==> src/rtl/stopwatch_pkg.sv <==
// Shared types and default constants for the stopwatch control sequencer.
package stopwatch_pkg;
    typedef enum logic [2:0] {IDLE, RUN, LAP, PAUSE, FULL} sw_state_t;

    localparam logic [15:0] MAX_BCD_DEF     = 16'h5999;
    localparam int          BLINK_TICKS_DEF = 50;
endpackage

==> src/rtl/edge_det.sv <==
// Rising-edge detector on a debounced key level. The history register resets
// high so that a key held through reset does not look like a fresh press.
module edge_det (
    input  logic clk,
    input  logic nrst,
    input  logic d,
    output logic rise
);
    logic d_q;

    always_ff @(posedge clk or negedge nrst) begin
        if (!nrst) d_q <= 1'b1;
        else       d_q <= d;
    end

    assign rise = d & ~d_q;
endmodule

==> src/rtl/stopwatch_ctrl.sv <==
// Stopwatch control sequencer: gates ticks to the counter chain, clears it,
// freezes the display for laps, saturates at MAX_BCD and drives the dp status.
module stopwatch_ctrl
    import stopwatch_pkg::*;
#(
    parameter logic [15:0] MAX_BCD     = MAX_BCD_DEF,
    parameter int          BLINK_TICKS = BLINK_TICKS_DEF
) (
    input  logic        clk,
    input  logic        nrst,
    input  logic        key_ss,
    input  logic        key_lr,
    input  logic        tick,
    input  logic [15:0] time_bcd,
    output logic        cnt_tick,
    output logic        cnt_clr,
    output logic [15:0] disp_bcd,
    output logic        dp,
    output logic        running
);
    localparam int BW = (BLINK_TICKS > 1) ? $clog2(BLINK_TICKS) : 1;

    sw_state_t      state, state_nxt;
    logic           ss_e, lr_raw, lr_e;
    logic           at_max, full_hit;
    logic           lap_load, clr_nxt, dp_nxt;
    logic [BW-1:0]  blink_cnt, blink_nxt;
    logic [15:0]    lap_reg;

    edge_det u_ss (.clk(clk), .nrst(nrst), .d(key_ss), .rise(ss_e));
    edge_det u_lr (.clk(clk), .nrst(nrst), .d(key_lr), .rise(lr_raw));

    // Start/stop wins a simultaneous press; the lap/reset edge is dropped.
    assign lr_e     = lr_raw & ~ss_e;
    assign at_max   = (time_bcd == MAX_BCD);
    assign full_hit = tick & at_max;

    always_comb begin
        state_nxt = state;
        lap_load  = 1'b0;
        clr_nxt   = 1'b0;
        case (state)
            IDLE:  if (ss_e) state_nxt = RUN;
            RUN: begin
                if (ss_e)          state_nxt = PAUSE;
                else if (lr_e)     begin state_nxt = LAP; lap_load = 1'b1; end
                else if (full_hit) state_nxt = FULL;
            end
            LAP: begin
                if (ss_e)          state_nxt = PAUSE;
                else if (lr_e)     state_nxt = RUN;
                else if (full_hit) state_nxt = FULL;
            end
            PAUSE: begin
                if (ss_e)      state_nxt = RUN;
                else if (lr_e) begin state_nxt = IDLE; clr_nxt = 1'b1; end
            end
            FULL:  if (lr_e) begin state_nxt = IDLE; clr_nxt = 1'b1; end
            default: state_nxt = IDLE;
        endcase
    end

    // Blink restarts lit on every entry into LAP or FULL, including LAP->FULL.
    always_comb begin
        blink_nxt = '0;
        dp_nxt    = 1'b0;
        if (state_nxt == LAP || state_nxt == FULL) begin
            if (state_nxt != state) begin
                dp_nxt = 1'b1;
            end else begin
                dp_nxt    = dp;
                blink_nxt = blink_cnt;
                if (tick) begin
                    if (blink_cnt == BW'(BLINK_TICKS - 1)) begin
                        blink_nxt = '0;
                        dp_nxt    = ~dp;
                    end else begin
                        blink_nxt = blink_cnt + BW'(1);
                    end
                end
            end
        end else begin
            dp_nxt = (state_nxt == RUN);
        end
    end

    always_ff @(posedge clk or negedge nrst) begin
        if (!nrst) begin
            state     <= IDLE;
            lap_reg   <= '0;
            cnt_clr   <= 1'b0;
            dp        <= 1'b0;
            blink_cnt <= '0;
            running   <= 1'b0;
        end else begin
            state     <= state_nxt;
            cnt_clr   <= clr_nxt;
            dp        <= dp_nxt;
            blink_cnt <= blink_nxt;
            running   <= (state_nxt == RUN) || (state_nxt == LAP);
            if (lap_load) lap_reg <= time_bcd;
        end
    end

    // Gating on the registered state keeps the counters from wrapping past MAX_BCD.
    assign cnt_tick = tick & ((state == RUN) || (state == LAP)) & ~at_max;
    assign disp_bcd = (state == LAP) ? lap_reg : time_bcd;
endmodule

==> config.mk <==
export PLATFORM = ihp-sg13g2
export DESIGN_NAME = stopwatch_ctrl
export DESIGN_NICKNAME = d
export VERILOG_FILES = /design/src/rtl/stopwatch_pkg.sv /design/src/rtl/edge_det.sv /design/src/rtl/stopwatch_ctrl.sv
export SDC_FILE = /design/constraint.sdc
export NUM_CORES = 1
export LEC_CHECK = 0
export ABC_AREA = 1
export ABC_CLOCK_PERIOD_IN_PS = 1800
export BUFFER_PORTS_ARGS = -buffer_cell sg13g2_buf_1
export CORE_ASPECT_RATIO = 1.5
export CORE_MARGIN = 20
export CORE_UTILIZATION = 30
export DETAILED_ROUTE_END_ITERATION = 16
export PLACE_DENSITY = 0.51
export RECOVER_POWER = 25
export SLEW_MARGIN = 20
export SYNTH_ARGS = -nofsm -noshare
export SYNTH_HDL_FRONTEND = slang
export SYNTH_HIERARCHICAL = 1
export SYNTH_SLANG_ARGS = --single-unit
==> constraint.sdc <==
create_clock -name clk -period 1.8 [get_ports clk]
set_input_delay 0.45 -clock clk [delete_from_list [all_inputs] [get_ports clk]]
set_output_delay 0.45 -clock clk [all_outputs]
set_load 0.005 [all_outputs]
==> impl_results.html, run 1 <==
<table>
<tr><th>Metric</th><th>Value</th></tr>
<tr><th colspan="2">Run status</th></tr>
<tr><td>Result of the run</td><td>complete, no violations</td></tr>
<tr><th colspan="2">Yosys</th></tr>
<tr><td>Average footprint of a synthesized cell</td><td>13.2 um2</td></tr>
<tr><td>Ys flop type</td><td>dfrbpq_1</td></tr>
<tr><td>Net count after synthesis</td><td>approximately 270</td></tr>
<tr><td>Area share of xor/xnor cells in the synthesized design</td><td>0.899%</td></tr>
<tr><td>Main area contributors after synthesis</td><td>dfrbpq_1 (46%), nand2_1 (15%), o21ai_1 (9.8%)</td></tr>
<tr><td>Post-Synthesis Cell Area</td><td>3230 um2</td></tr>
<tr><td>Largest area contributor in the netlist</td><td>dfrbpq_1</td></tr>
<tr><td>Most instantiated cells after synthesis</td><td>nand2_1 (68), o21ai_1 (35), dfrbpq_1 (30), inv_1 (23), nor2_1 (14)</td></tr>
<tr><td>Post-synthesis compound-gate area fraction</td><td>about an eighth</td></tr>
<tr><td>Part of the Yosys area used for sequential elements</td><td>~46%</td></tr>
<tr><td>Area share of the leading cell type in the synthesized netlist</td><td>45.5%</td></tr>
<tr><td>Mux share of post-synthesis cell area</td><td>0%</td></tr>
<tr><td>Simple-gate share of the synthesized area</td><td>about a third</td></tr>
<tr><td>Post-synthesis sequential element count</td><td>30</td></tr>
<tr><td>Main combinational cell family by area after synthesis</td><td>simple AND/OR/NAND/NOR gates</td></tr>
<tr><td>Post-synthesis instance total</td><td>244</td></tr>
<tr><td>Most instantiated library cell after synthesis</td><td>nand2_1</td></tr>
<tr><td>Number of warnings reported in the yosys synthesis log</td><td>5</td></tr>
<tr><td>Distinct cell type count after synthesis</td><td>21</td></tr>
<tr><th colspan="2">STA</th></tr>
<tr><td>Achievable Freq</td><td>0.604 GHz</td></tr>
<tr><td>Post-route worst setup slack</td><td>0.145 ns</td></tr>
<tr><td>Setup violators final</td><td>0</td></tr>
<tr><td>Hold Vio Cnt, Final</td><td>0</td></tr>
<tr><td>Post-Route Skew</td><td>approximately 0.0044 ns</td></tr>
<tr><td>Unrepaired setup endpoints after global routing</td><td>false</td></tr>
<tr><td>Number of max-fanout violations in the final report</td><td>0</td></tr>
<tr><td>Final sum of negative setup slack</td><td>0 ns</td></tr>
<tr><td>Actual slew at the worst max-slew pin</td><td>0.345 ns</td></tr>
<tr><td>Minimum clock period after layout</td><td>1.65 ns</td></tr>
<tr><td>Portion of the clock cycle consumed by the worst path in the final layout</td><td>91.9%</td></tr>
<tr><td>Max Transition Viols Final</td><td>0</td></tr>
<tr><td>Headroom to the max-slew limit</td><td>86.2%</td></tr>
<tr><th colspan="2">Clocking</th></tr>
<tr><td>Clock root buffer</td><td>buf_4</td></tr>
<tr><td>CTS clock-pin slew for the worst setup and hold paths</td><td>~0.04 ns</td></tr>
<tr><td>Total CTS buffers</td><td>9</td></tr>
<tr><td>Count of buffers added by post-CTS timing repair for setup</td><td>0</td></tr>
<tr><td>Level count of the clock H-tree</td><td>3</td></tr>
<tr><td>Number of hold-repair buffers added at the cts stage</td><td>0</td></tr>
<tr><td>Cts repair resizes</td><td>0</td></tr>
<tr><td>Clock network latency to the later pin of the worst-skew pair</td><td>0.22 ns</td></tr>
<tr><td>Clock buffer depth</td><td>2</td></tr>
<tr><td>CTS sink count</td><td>30</td></tr>
<tr><td>Clock tree from TritonCTS</td><td>done</td></tr>
<tr><th colspan="2">Final layout</th></tr>
<tr><td>Number of diodes added for antenna fixing</td><td>0</td></tr>
<tr><td>Layout cell share with drive strength beyond 1</td><td>14.6%</td></tr>
<tr><td>Number of nets in the layout</td><td>329</td></tr>
<tr><td>Max reg flops</td><td>16</td></tr>
<tr><td>Synthesis-to-finish area growth</td><td>16.3%</td></tr>
<tr><td>Filler cell count</td><td>694</td></tr>
<tr><th colspan="2">Setup path</th></tr>
<tr><td>Worst Path Class, Setup</td><td>register to output pin</td></tr>
<tr><td>Crit Path Max Fanout</td><td>8</td></tr>
<tr><td>Worst setup EP type</td><td>output pin</td></tr>
<tr><td>Type of element launching the critical path</td><td>register</td></tr>
<tr><td>Worst EP arrival</td><td>1.20 ns</td></tr>
<tr><td>Required time of the worst setup path</td><td>between 1 and 1.5 ns</td></tr>
<tr><th colspan="2">Routing</th></tr>
<tr><td>Number of vias after detailed routing</td><td>1623</td></tr>
<tr><td>Routed wl Metal3</td><td>2.66 mm</td></tr>
<tr><td>Residual DRC count</td><td>0</td></tr>
<tr><td>Length of the first detailed-routing pass in iterations</td><td>4</td></tr>
<tr><td>Detailed-routing wirelength on Metal2</td><td>3.56 mm</td></tr>
<tr><td>Post-DR wirelength/cell</td><td>20.5 um</td></tr>
<tr><td>Metal4 routed WL</td><td>about 74 um</td></tr>
<tr><td>Number of design-rule violations left by the first detailed-router iteration</td><td>50</td></tr>
<tr><td>Number of antenna-violating nets in the routed design</td><td>0</td></tr>
<tr><td>Overall routed net length</td><td>6.30 mm</td></tr>
<tr><td>Via density per instance</td><td>5.27</td></tr>
<tr><td>Uppermost layer routed</td><td>Metal4</td></tr>
<tr><th colspan="2">Pwr</th></tr>
<tr><td>Power density relative to cell area</td><td>627 nW/um2</td></tr>
<tr><td>Clk network pwr share</td><td>14.6%</td></tr>
<tr><td>Switch share</td><td>29.1%</td></tr>
<tr><td>Power share of the combinational group</td><td>31.2%</td></tr>
<tr><td>Switching power</td><td>0.685 mW</td></tr>
<tr><td>Leakage Power</td><td>around 410 nW</td></tr>
<tr><td>Seq pwr share</td><td>54.2%</td></tr>
<tr><td>Internal Pwr Total</td><td>1.67 mW</td></tr>
<tr><td>Maximum ir drop on the vdd rail</td><td>a little over 0.006 V</td></tr>
<tr><th colspan="2">Floorplan</th></tr>
<tr><td>Number of tap cells added at floorplan</td><td>0</td></tr>
<tr><td>Num ports</td><td>41</td></tr>
<tr><td>Area of the core</td><td>10200 um2</td></tr>
<tr><td>Die X-Extent</td><td>125 um</td></tr>
<tr><td># rows</td><td>32</td></tr>
<tr><td>Vertical die dimension</td><td>167 um</td></tr>
<tr><td>Initial Utilization</td><td>31.6%</td></tr>
<tr><td>Die footprint</td><td>20800 um2</td></tr>
<tr><th colspan="2">Place</th></tr>
<tr><td>Final RePlAce weighted congestion</td><td>between 0.4 and 0.5</td></tr>
<tr><td>Placement-stage worst setup slack</td><td>0.0461 ns</td></tr>
<tr><td>Half-perimeter wire length after placement</td><td>5.12 mm</td></tr>
<tr><td>IO buf count</td><td>40</td></tr>
<tr><th colspan="2">GRT</th></tr>
<tr><td>Antenna violations before repair</td><td>0</td></tr>
<tr><td>All-layer global routing usage</td><td>4.49%</td></tr>
<tr><td>Total congestion overflow after global routing</td><td>0</td></tr>
<tr><td>Via count of the first global-routing pass</td><td>~1700</td></tr>
<tr><td>First-pass GRT wire length</td><td>10.2 mm</td></tr>
<tr><td>Maximum number of pins on one net before global-route repair</td><td>9</td></tr>
<tr><th colspan="2">Flow run</th></tr>
<tr><td>Max cap viols</td><td>0</td></tr>
<tr><th colspan="2">Hold path</th></tr>
<tr><td>Hold Crit Class</td><td>register to register</td></tr>
</table>
worst max-delay path, stage by stage, from the launching register on:
cell and delay, ns:
dfrbpq_1 0.22, inv_2 0.08, nor3_2 0.15, buf_1 0.15, buf_1 0.17, nand2_1 0.08, o21ai_1 0.05, buf_1 0.10
cell families (layout without fill, tap and decap cells):
family,after synthesis,in the layout
flops,30,30
xor+xnor,2,2
compound gates,43,43
simple gates,129,129
buf+inv,40,104
power by group through the flow:
stage               combinational (mW)  clock, mW  sequential (mW)
global route                     0.851      0.389             1.29
finish                           0.735      0.345             1.28
detailed placement               0.739          0             1.29
CTS                              0.746      0.361             1.28
global placement                 0.741          0             1.29
floorplan                        0.496          0             1.27
final timing paths:
| check | to | depth (start not counted) | slack, ns | startpoint |
|---|---|---|---|---|
| setup / recovery | disp_bcd[5] | 7 | 0.15 | state[1] |
| hold / removal | lap_reg[12] | 2 | 0.29 | lap_reg[12] |
| setup reg to reg | dp | 14 | 0.39 | u_lr/d_q |
| hold reg to reg | lap_reg[12] | 2 | 0.29 | lap_reg[12] |
| max in group asynchronous | lap_reg[10] | 2 | 1.00 | nrst |
| min in group asynchronous | running | 1 | 0.53 | nrst |
layer usage:
layer	global-route usage (%)	up-vias
Metal5	0	-
Metal1	-	918
Metal3	6.64	10
Metal4	0	0
Metal2	12.0	695
layout make-up:
class                           count  area (um2)  share of cell area, %
Timing Repair Buffer               59         430                   11.4
Clock buffer                        9         131                   3.48
Sequential cell                    30        1470                   39.1
Inverter                           34         216                   5.75
Clock inverter                      2        10.9                  0.290
Multi-Input combinational cell    174        1500                   39.9
layout by cell type (no fill, tap or decap), drive strengths merged:
cell type and instances:
nand2 78, buf 68, inv 36, o21ai 35, dfrbpq 30, nor2 26, nand3 9, a21oi 6
nor3 6, nor2b 5, nand2b 4, xnor2 2, a22oi 1, a21o 1, nor4 1
metrics by stage:
step | power [mW] | instance area, um2 | util [%] | hold slack, ns | instances
floorplan | 1.77 | 3230 | - | 0.268 | 244
global placement | 2.03 | 3600 | 35.2 | 0.277 | 295
detailed placement | 2.03 | 3600 | 35.2 | 0.283 | 295
CTS | 2.38 | 3740 | 36.6 | 0.295 | 306
global route | 2.53 | 3760 | 36.8 | 0.310 | 308
finish | 2.36 | 3760 | 36.8 | 0.290 | 308
Note: power is estimated with default switching activity, not from simulation.
==> run 2, diff against run 1 <==
Settings changed: BUFFER_PORTS_ARGS -buffer_cell sg13g2_buf_1 to -buffer_cell sg13g2_buf_4.
==> run 2 against run 1 <==
Clock-buffer cell count stayed put. Global-route usage grew 0.15 points. Highest routed layer unchanged. Maximum frequency rose by 0.40%. Sequential power is essentially flat. Setup slack gained 0.0065 ns. Critical path depth is 1 higher. Largest cell class unchanged.
==> impl_results.html, run 2 (synthesis results as in run 1) <==
<table>
<tr><th>Metric</th><th>Value</th></tr>
<tr><th colspan="2">Run status</th></tr>
<tr><td>Result of the run</td><td>complete, no violations</td></tr>
<tr><th colspan="2">Pwr</th></tr>
<tr><td>Power share of the combinational group</td><td>34.8%</td></tr>
<tr><td>Internal Pwr Total</td><td>1.80 mW</td></tr>
<tr><td>Clk network pwr share</td><td>14.1%</td></tr>
<tr><td>Power density relative to cell area</td><td>617 nW/um2</td></tr>
<tr><td>Maximum ir drop on the vdd rail</td><td>0.00457 V</td></tr>
<tr><td>Seq pwr share</td><td>51.1%</td></tr>
<tr><td>Switching power</td><td>0.712 mW</td></tr>
<tr><td>Leakage Power</td><td>401 nW</td></tr>
<tr><td>Switch share</td><td>28.4%</td></tr>
<tr><th colspan="2">STA</th></tr>
<tr><td>Minimum clock period after layout</td><td>around 1.6 ns</td></tr>
<tr><td>Unrepaired setup endpoints after global routing</td><td>false</td></tr>
<tr><td>Actual slew at the worst max-slew pin</td><td>0.320 ns</td></tr>
<tr><td>Post-route worst setup slack</td><td>0.152 ns</td></tr>
<tr><td>Achievable Freq</td><td>0.607 GHz</td></tr>
<tr><td>Portion of the clock cycle consumed by the worst path in the final layout</td><td>91.6%</td></tr>
<tr><td>Setup violators final</td><td>0</td></tr>
<tr><td>Number of max-fanout violations in the final report</td><td>0</td></tr>
<tr><td>Post-Route Skew</td><td>0.00525 ns</td></tr>
<tr><td>Max Transition Viols Final</td><td>0</td></tr>
<tr><td>Headroom to the max-slew limit</td><td>roughly 87%</td></tr>
<tr><td>Final sum of negative setup slack</td><td>0 ns</td></tr>
<tr><td>Hold Vio Cnt, Final</td><td>0</td></tr>
<tr><th colspan="2">Setup path</th></tr>
<tr><td>Crit Path Max Fanout</td><td>5</td></tr>
<tr><td>Worst Path Class, Setup</td><td>register to output pin</td></tr>
<tr><td>Gate family responsible for the most delay along the worst path</td><td>buffers and inverters</td></tr>
<tr><td>Required time of the worst setup path</td><td>1.35 ns</td></tr>
<tr><td>Cell Chain, Critical Path</td><td>inv_2 -&gt; nor3_2 -&gt; buf_1 -&gt; nor2_1 -&gt; inv_1 -&gt; nand2_1 -&gt; a21oi_1 -&gt; buf_4</td></tr>
<tr><td>Worst setup EP type</td><td>output pin</td></tr>
<tr><td>R2R Path Start</td><td>u_lr/d_q</td></tr>
<tr><td>Number of cells on the worst reg-to-reg path</td><td>14</td></tr>
<tr><td>Worst path buffer plus inverter count</td><td>4</td></tr>
<tr><td>End of the worst register-to-register path</td><td>dp</td></tr>
<tr><td>Worst R2R Setup Slack</td><td>between 0.3 and 0.4 ns</td></tr>
<tr><td>Worst stage delay on the critical path</td><td>about 0.24 ns</td></tr>
<tr><td>Type of element launching the critical path</td><td>register</td></tr>
<tr><td>Worst-path cell with the longest stage delay</td><td>dfrbpq_1</td></tr>
<tr><td>Worst EP arrival</td><td>approximately 1.2 ns</td></tr>
<tr><td>Cell depth of the worst setup path</td><td>8</td></tr>
<tr><th colspan="2">Place</th></tr>
<tr><td>IO buf count</td><td>40</td></tr>
<tr><td>Half-perimeter wire length after placement</td><td>5.27 mm</td></tr>
<tr><td>Placement Cell Area</td><td>3920 um2</td></tr>
<tr><td>Placement-stage worst setup slack</td><td>0.0443 ns</td></tr>
<tr><td>Final RePlAce weighted congestion</td><td>between 0.4 and 0.5</td></tr>
<tr><th colspan="2">Clocking</th></tr>
<tr><td>Number of hold-repair buffers added at the cts stage</td><td>0</td></tr>
<tr><td>CTS clock-pin slew for the worst setup and hold paths</td><td>0.04 ns</td></tr>
<tr><td>Clock tree from TritonCTS</td><td>done</td></tr>
<tr><td>Clock buffer depth</td><td>2</td></tr>
<tr><td>Level count of the clock H-tree</td><td>3</td></tr>
<tr><td>Clock network latency to the later pin of the worst-skew pair</td><td>0.23 ns</td></tr>
<tr><td>Total CTS buffers</td><td>9</td></tr>
<tr><td>CTS sink count</td><td>30</td></tr>
<tr><td>Clock root buffer</td><td>buf_4</td></tr>
<tr><th colspan="2">Floorplan</th></tr>
<tr><td>Num ports</td><td>41</td></tr>
<tr><td>Vertical die dimension</td><td>167 um</td></tr>
<tr><td>Initial Utilization</td><td>31.6%</td></tr>
<tr><td># rows</td><td>32</td></tr>
<tr><td>Number of tap cells added at floorplan</td><td>0</td></tr>
<tr><td>Area of the core</td><td>10200 um2</td></tr>
<tr><td>Die footprint</td><td>20800 um2</td></tr>
<tr><td>Die X-Extent</td><td>125 um</td></tr>
<tr><th colspan="2">GRT</th></tr>
<tr><td>Maximum number of pins on one net before global-route repair</td><td>9</td></tr>
<tr><td>Antenna violations before repair</td><td>0</td></tr>
<tr><td>First-pass GRT wire length</td><td>10.5 mm</td></tr>
<tr><td>All-layer global routing usage</td><td>4.64%</td></tr>
<tr><td>Total congestion overflow after global routing</td><td>0</td></tr>
<tr><td>Via count of the first global-routing pass</td><td>1739</td></tr>
<tr><th colspan="2">Final layout</th></tr>
<tr><td>Synthesis-to-finish area growth</td><td>25.8%</td></tr>
<tr><td>Number of nets in the layout</td><td>between 300 and 400</td></tr>
<tr><td>Most common cell after layout, fill and taps aside</td><td>nand2_1</td></tr>
<tr><td>Filler cell count</td><td>678</td></tr>
<tr><td>Final design area excluding fillers</td><td>4060 um2</td></tr>
<tr><td>Commonest cells after routing, fill and taps aside</td><td>nand2_1 (68), buf_4 (46), o21ai_1 (35)</td></tr>
<tr><td>Max reg flops</td><td>16</td></tr>
<tr><td>Layout cell share with drive strength beyond 1</td><td>26.8%</td></tr>
<tr><td>Number of diodes added for antenna fixing</td><td>0</td></tr>
<tr><th colspan="2">Hold path</th></tr>
<tr><td>Hold Crit Class</td><td>register to register</td></tr>
<tr><td>Hold Path Depth</td><td>2</td></tr>
<tr><td>Worst min-delay path startpoint</td><td>lap_reg[1]</td></tr>
<tr><td>Destination of the worst hold path</td><td>lap_reg[1]</td></tr>
<tr><th colspan="2">Routing</th></tr>
<tr><td>Number of antenna-violating nets in the routed design</td><td>0</td></tr>
<tr><td>Post-DR wirelength/cell</td><td>20.9 um</td></tr>
<tr><td>Residual DRC count</td><td>0</td></tr>
<tr><td>Overall routed net length</td><td>6.47 mm</td></tr>
<tr><td>Number of design-rule violations left by the first detailed-router iteration</td><td>58</td></tr>
<tr><td>Length of the first detailed-routing pass in iterations</td><td>4</td></tr>
<tr><td>Number of vias after detailed routing</td><td>~1700</td></tr>
<tr><td>Via density per instance</td><td>between 5 and 6</td></tr>
<tr><th colspan="2">Flow run</th></tr>
<tr><td>Max cap viols</td><td>0</td></tr>
</table>
## run 2: cell count changes in the layout (fill, tap and decap cells not counted), sizes merged
cell	change
buf	+1
dlygate4sd2	+1
## run 2: power groups by stage
stage	Sequential, mW	Combinational (mW)	Clock, mW
5_1_grt	1.30	0.991	0.400
2_1_floorplan	1.27	0.496	0
6_report	1.28	0.873	0.353
3_5_place_dp	1.29	0.876	0
3_3_place_gp	1.29	0.879	0
4_1_cts	1.28	0.882	0.368
## run 2: layout make-up
class                      count  area (um2)  share of cell area [%]
multi-input combinational    174        1500                    36.9
clock buffer                   9         131                    3.21
timing repair buffer          61         737                    18.1
inverter                      34         216                    5.31
sequential                    30        1470                    36.2
clock inverter                 2        10.9                   0.268
## run 2: what timing repair did
| action | 4_1_cts | 5_1_grt |
|---|---|---|
| setup buffers | 0 | 2 |
| gates resized for setup | 0 | 1 |
| endpoints found under the setup margin | 0 | 3 |
| hold endpoints to repair | 0 | 0 |
## run 2: worst max-delay path by stage
stage / slack [ns] / endpoint / start
floorplan: 0.31 / dp / key_lr
global placement: 0.06 / dp / key_lr
detailed placement: 0.04 / dp / key_lr
CTS: 0.08 / disp_bcd[1] / state[1]
global route: 0.03 / cnt_tick / state[0]
finish: 0.15 / cnt_tick / state[1]
## run 2: per-stage QoR
| step | util, % | cells | hold WS (ns) | total power, mW |
|---|---|---|---|---|
| 3_5_place_dp | 38.4 | 297 | 0.281 | 2.17 |
| 4_1_cts | 39.8 | 308 | 0.292 | 2.53 |
| 6_report | 39.8 | 310 | 0.287 | 2.51 |
| 2_1_floorplan | - | 244 | 0.268 | 1.77 |
| 5_1_grt | 39.8 | 310 | 0.305 | 2.69 |
| 3_3_place_gp | 38.4 | 297 | 0.279 | 2.17 |
## run 2: worst min-delay path: cells and delay by family (launching register included)
| family | cells | cell delay (ns) |
|---|---|---|
| AOI/OAI and AO/OA | 1 | 0.04 |
| and+or+nand+nor | 1 | 0.04 |
| DFF | 1 | 0.18 |
## run 2: layer usage
metal   vias to the layer above  global-route usage, %  wire length (um)
Metal1                      924                      -                 -
Metal2                      717                   12.1              3600
Metal3                       21                   7.07              2760
Metal4                        0                      0               113
Metal5                        -                      0                 0
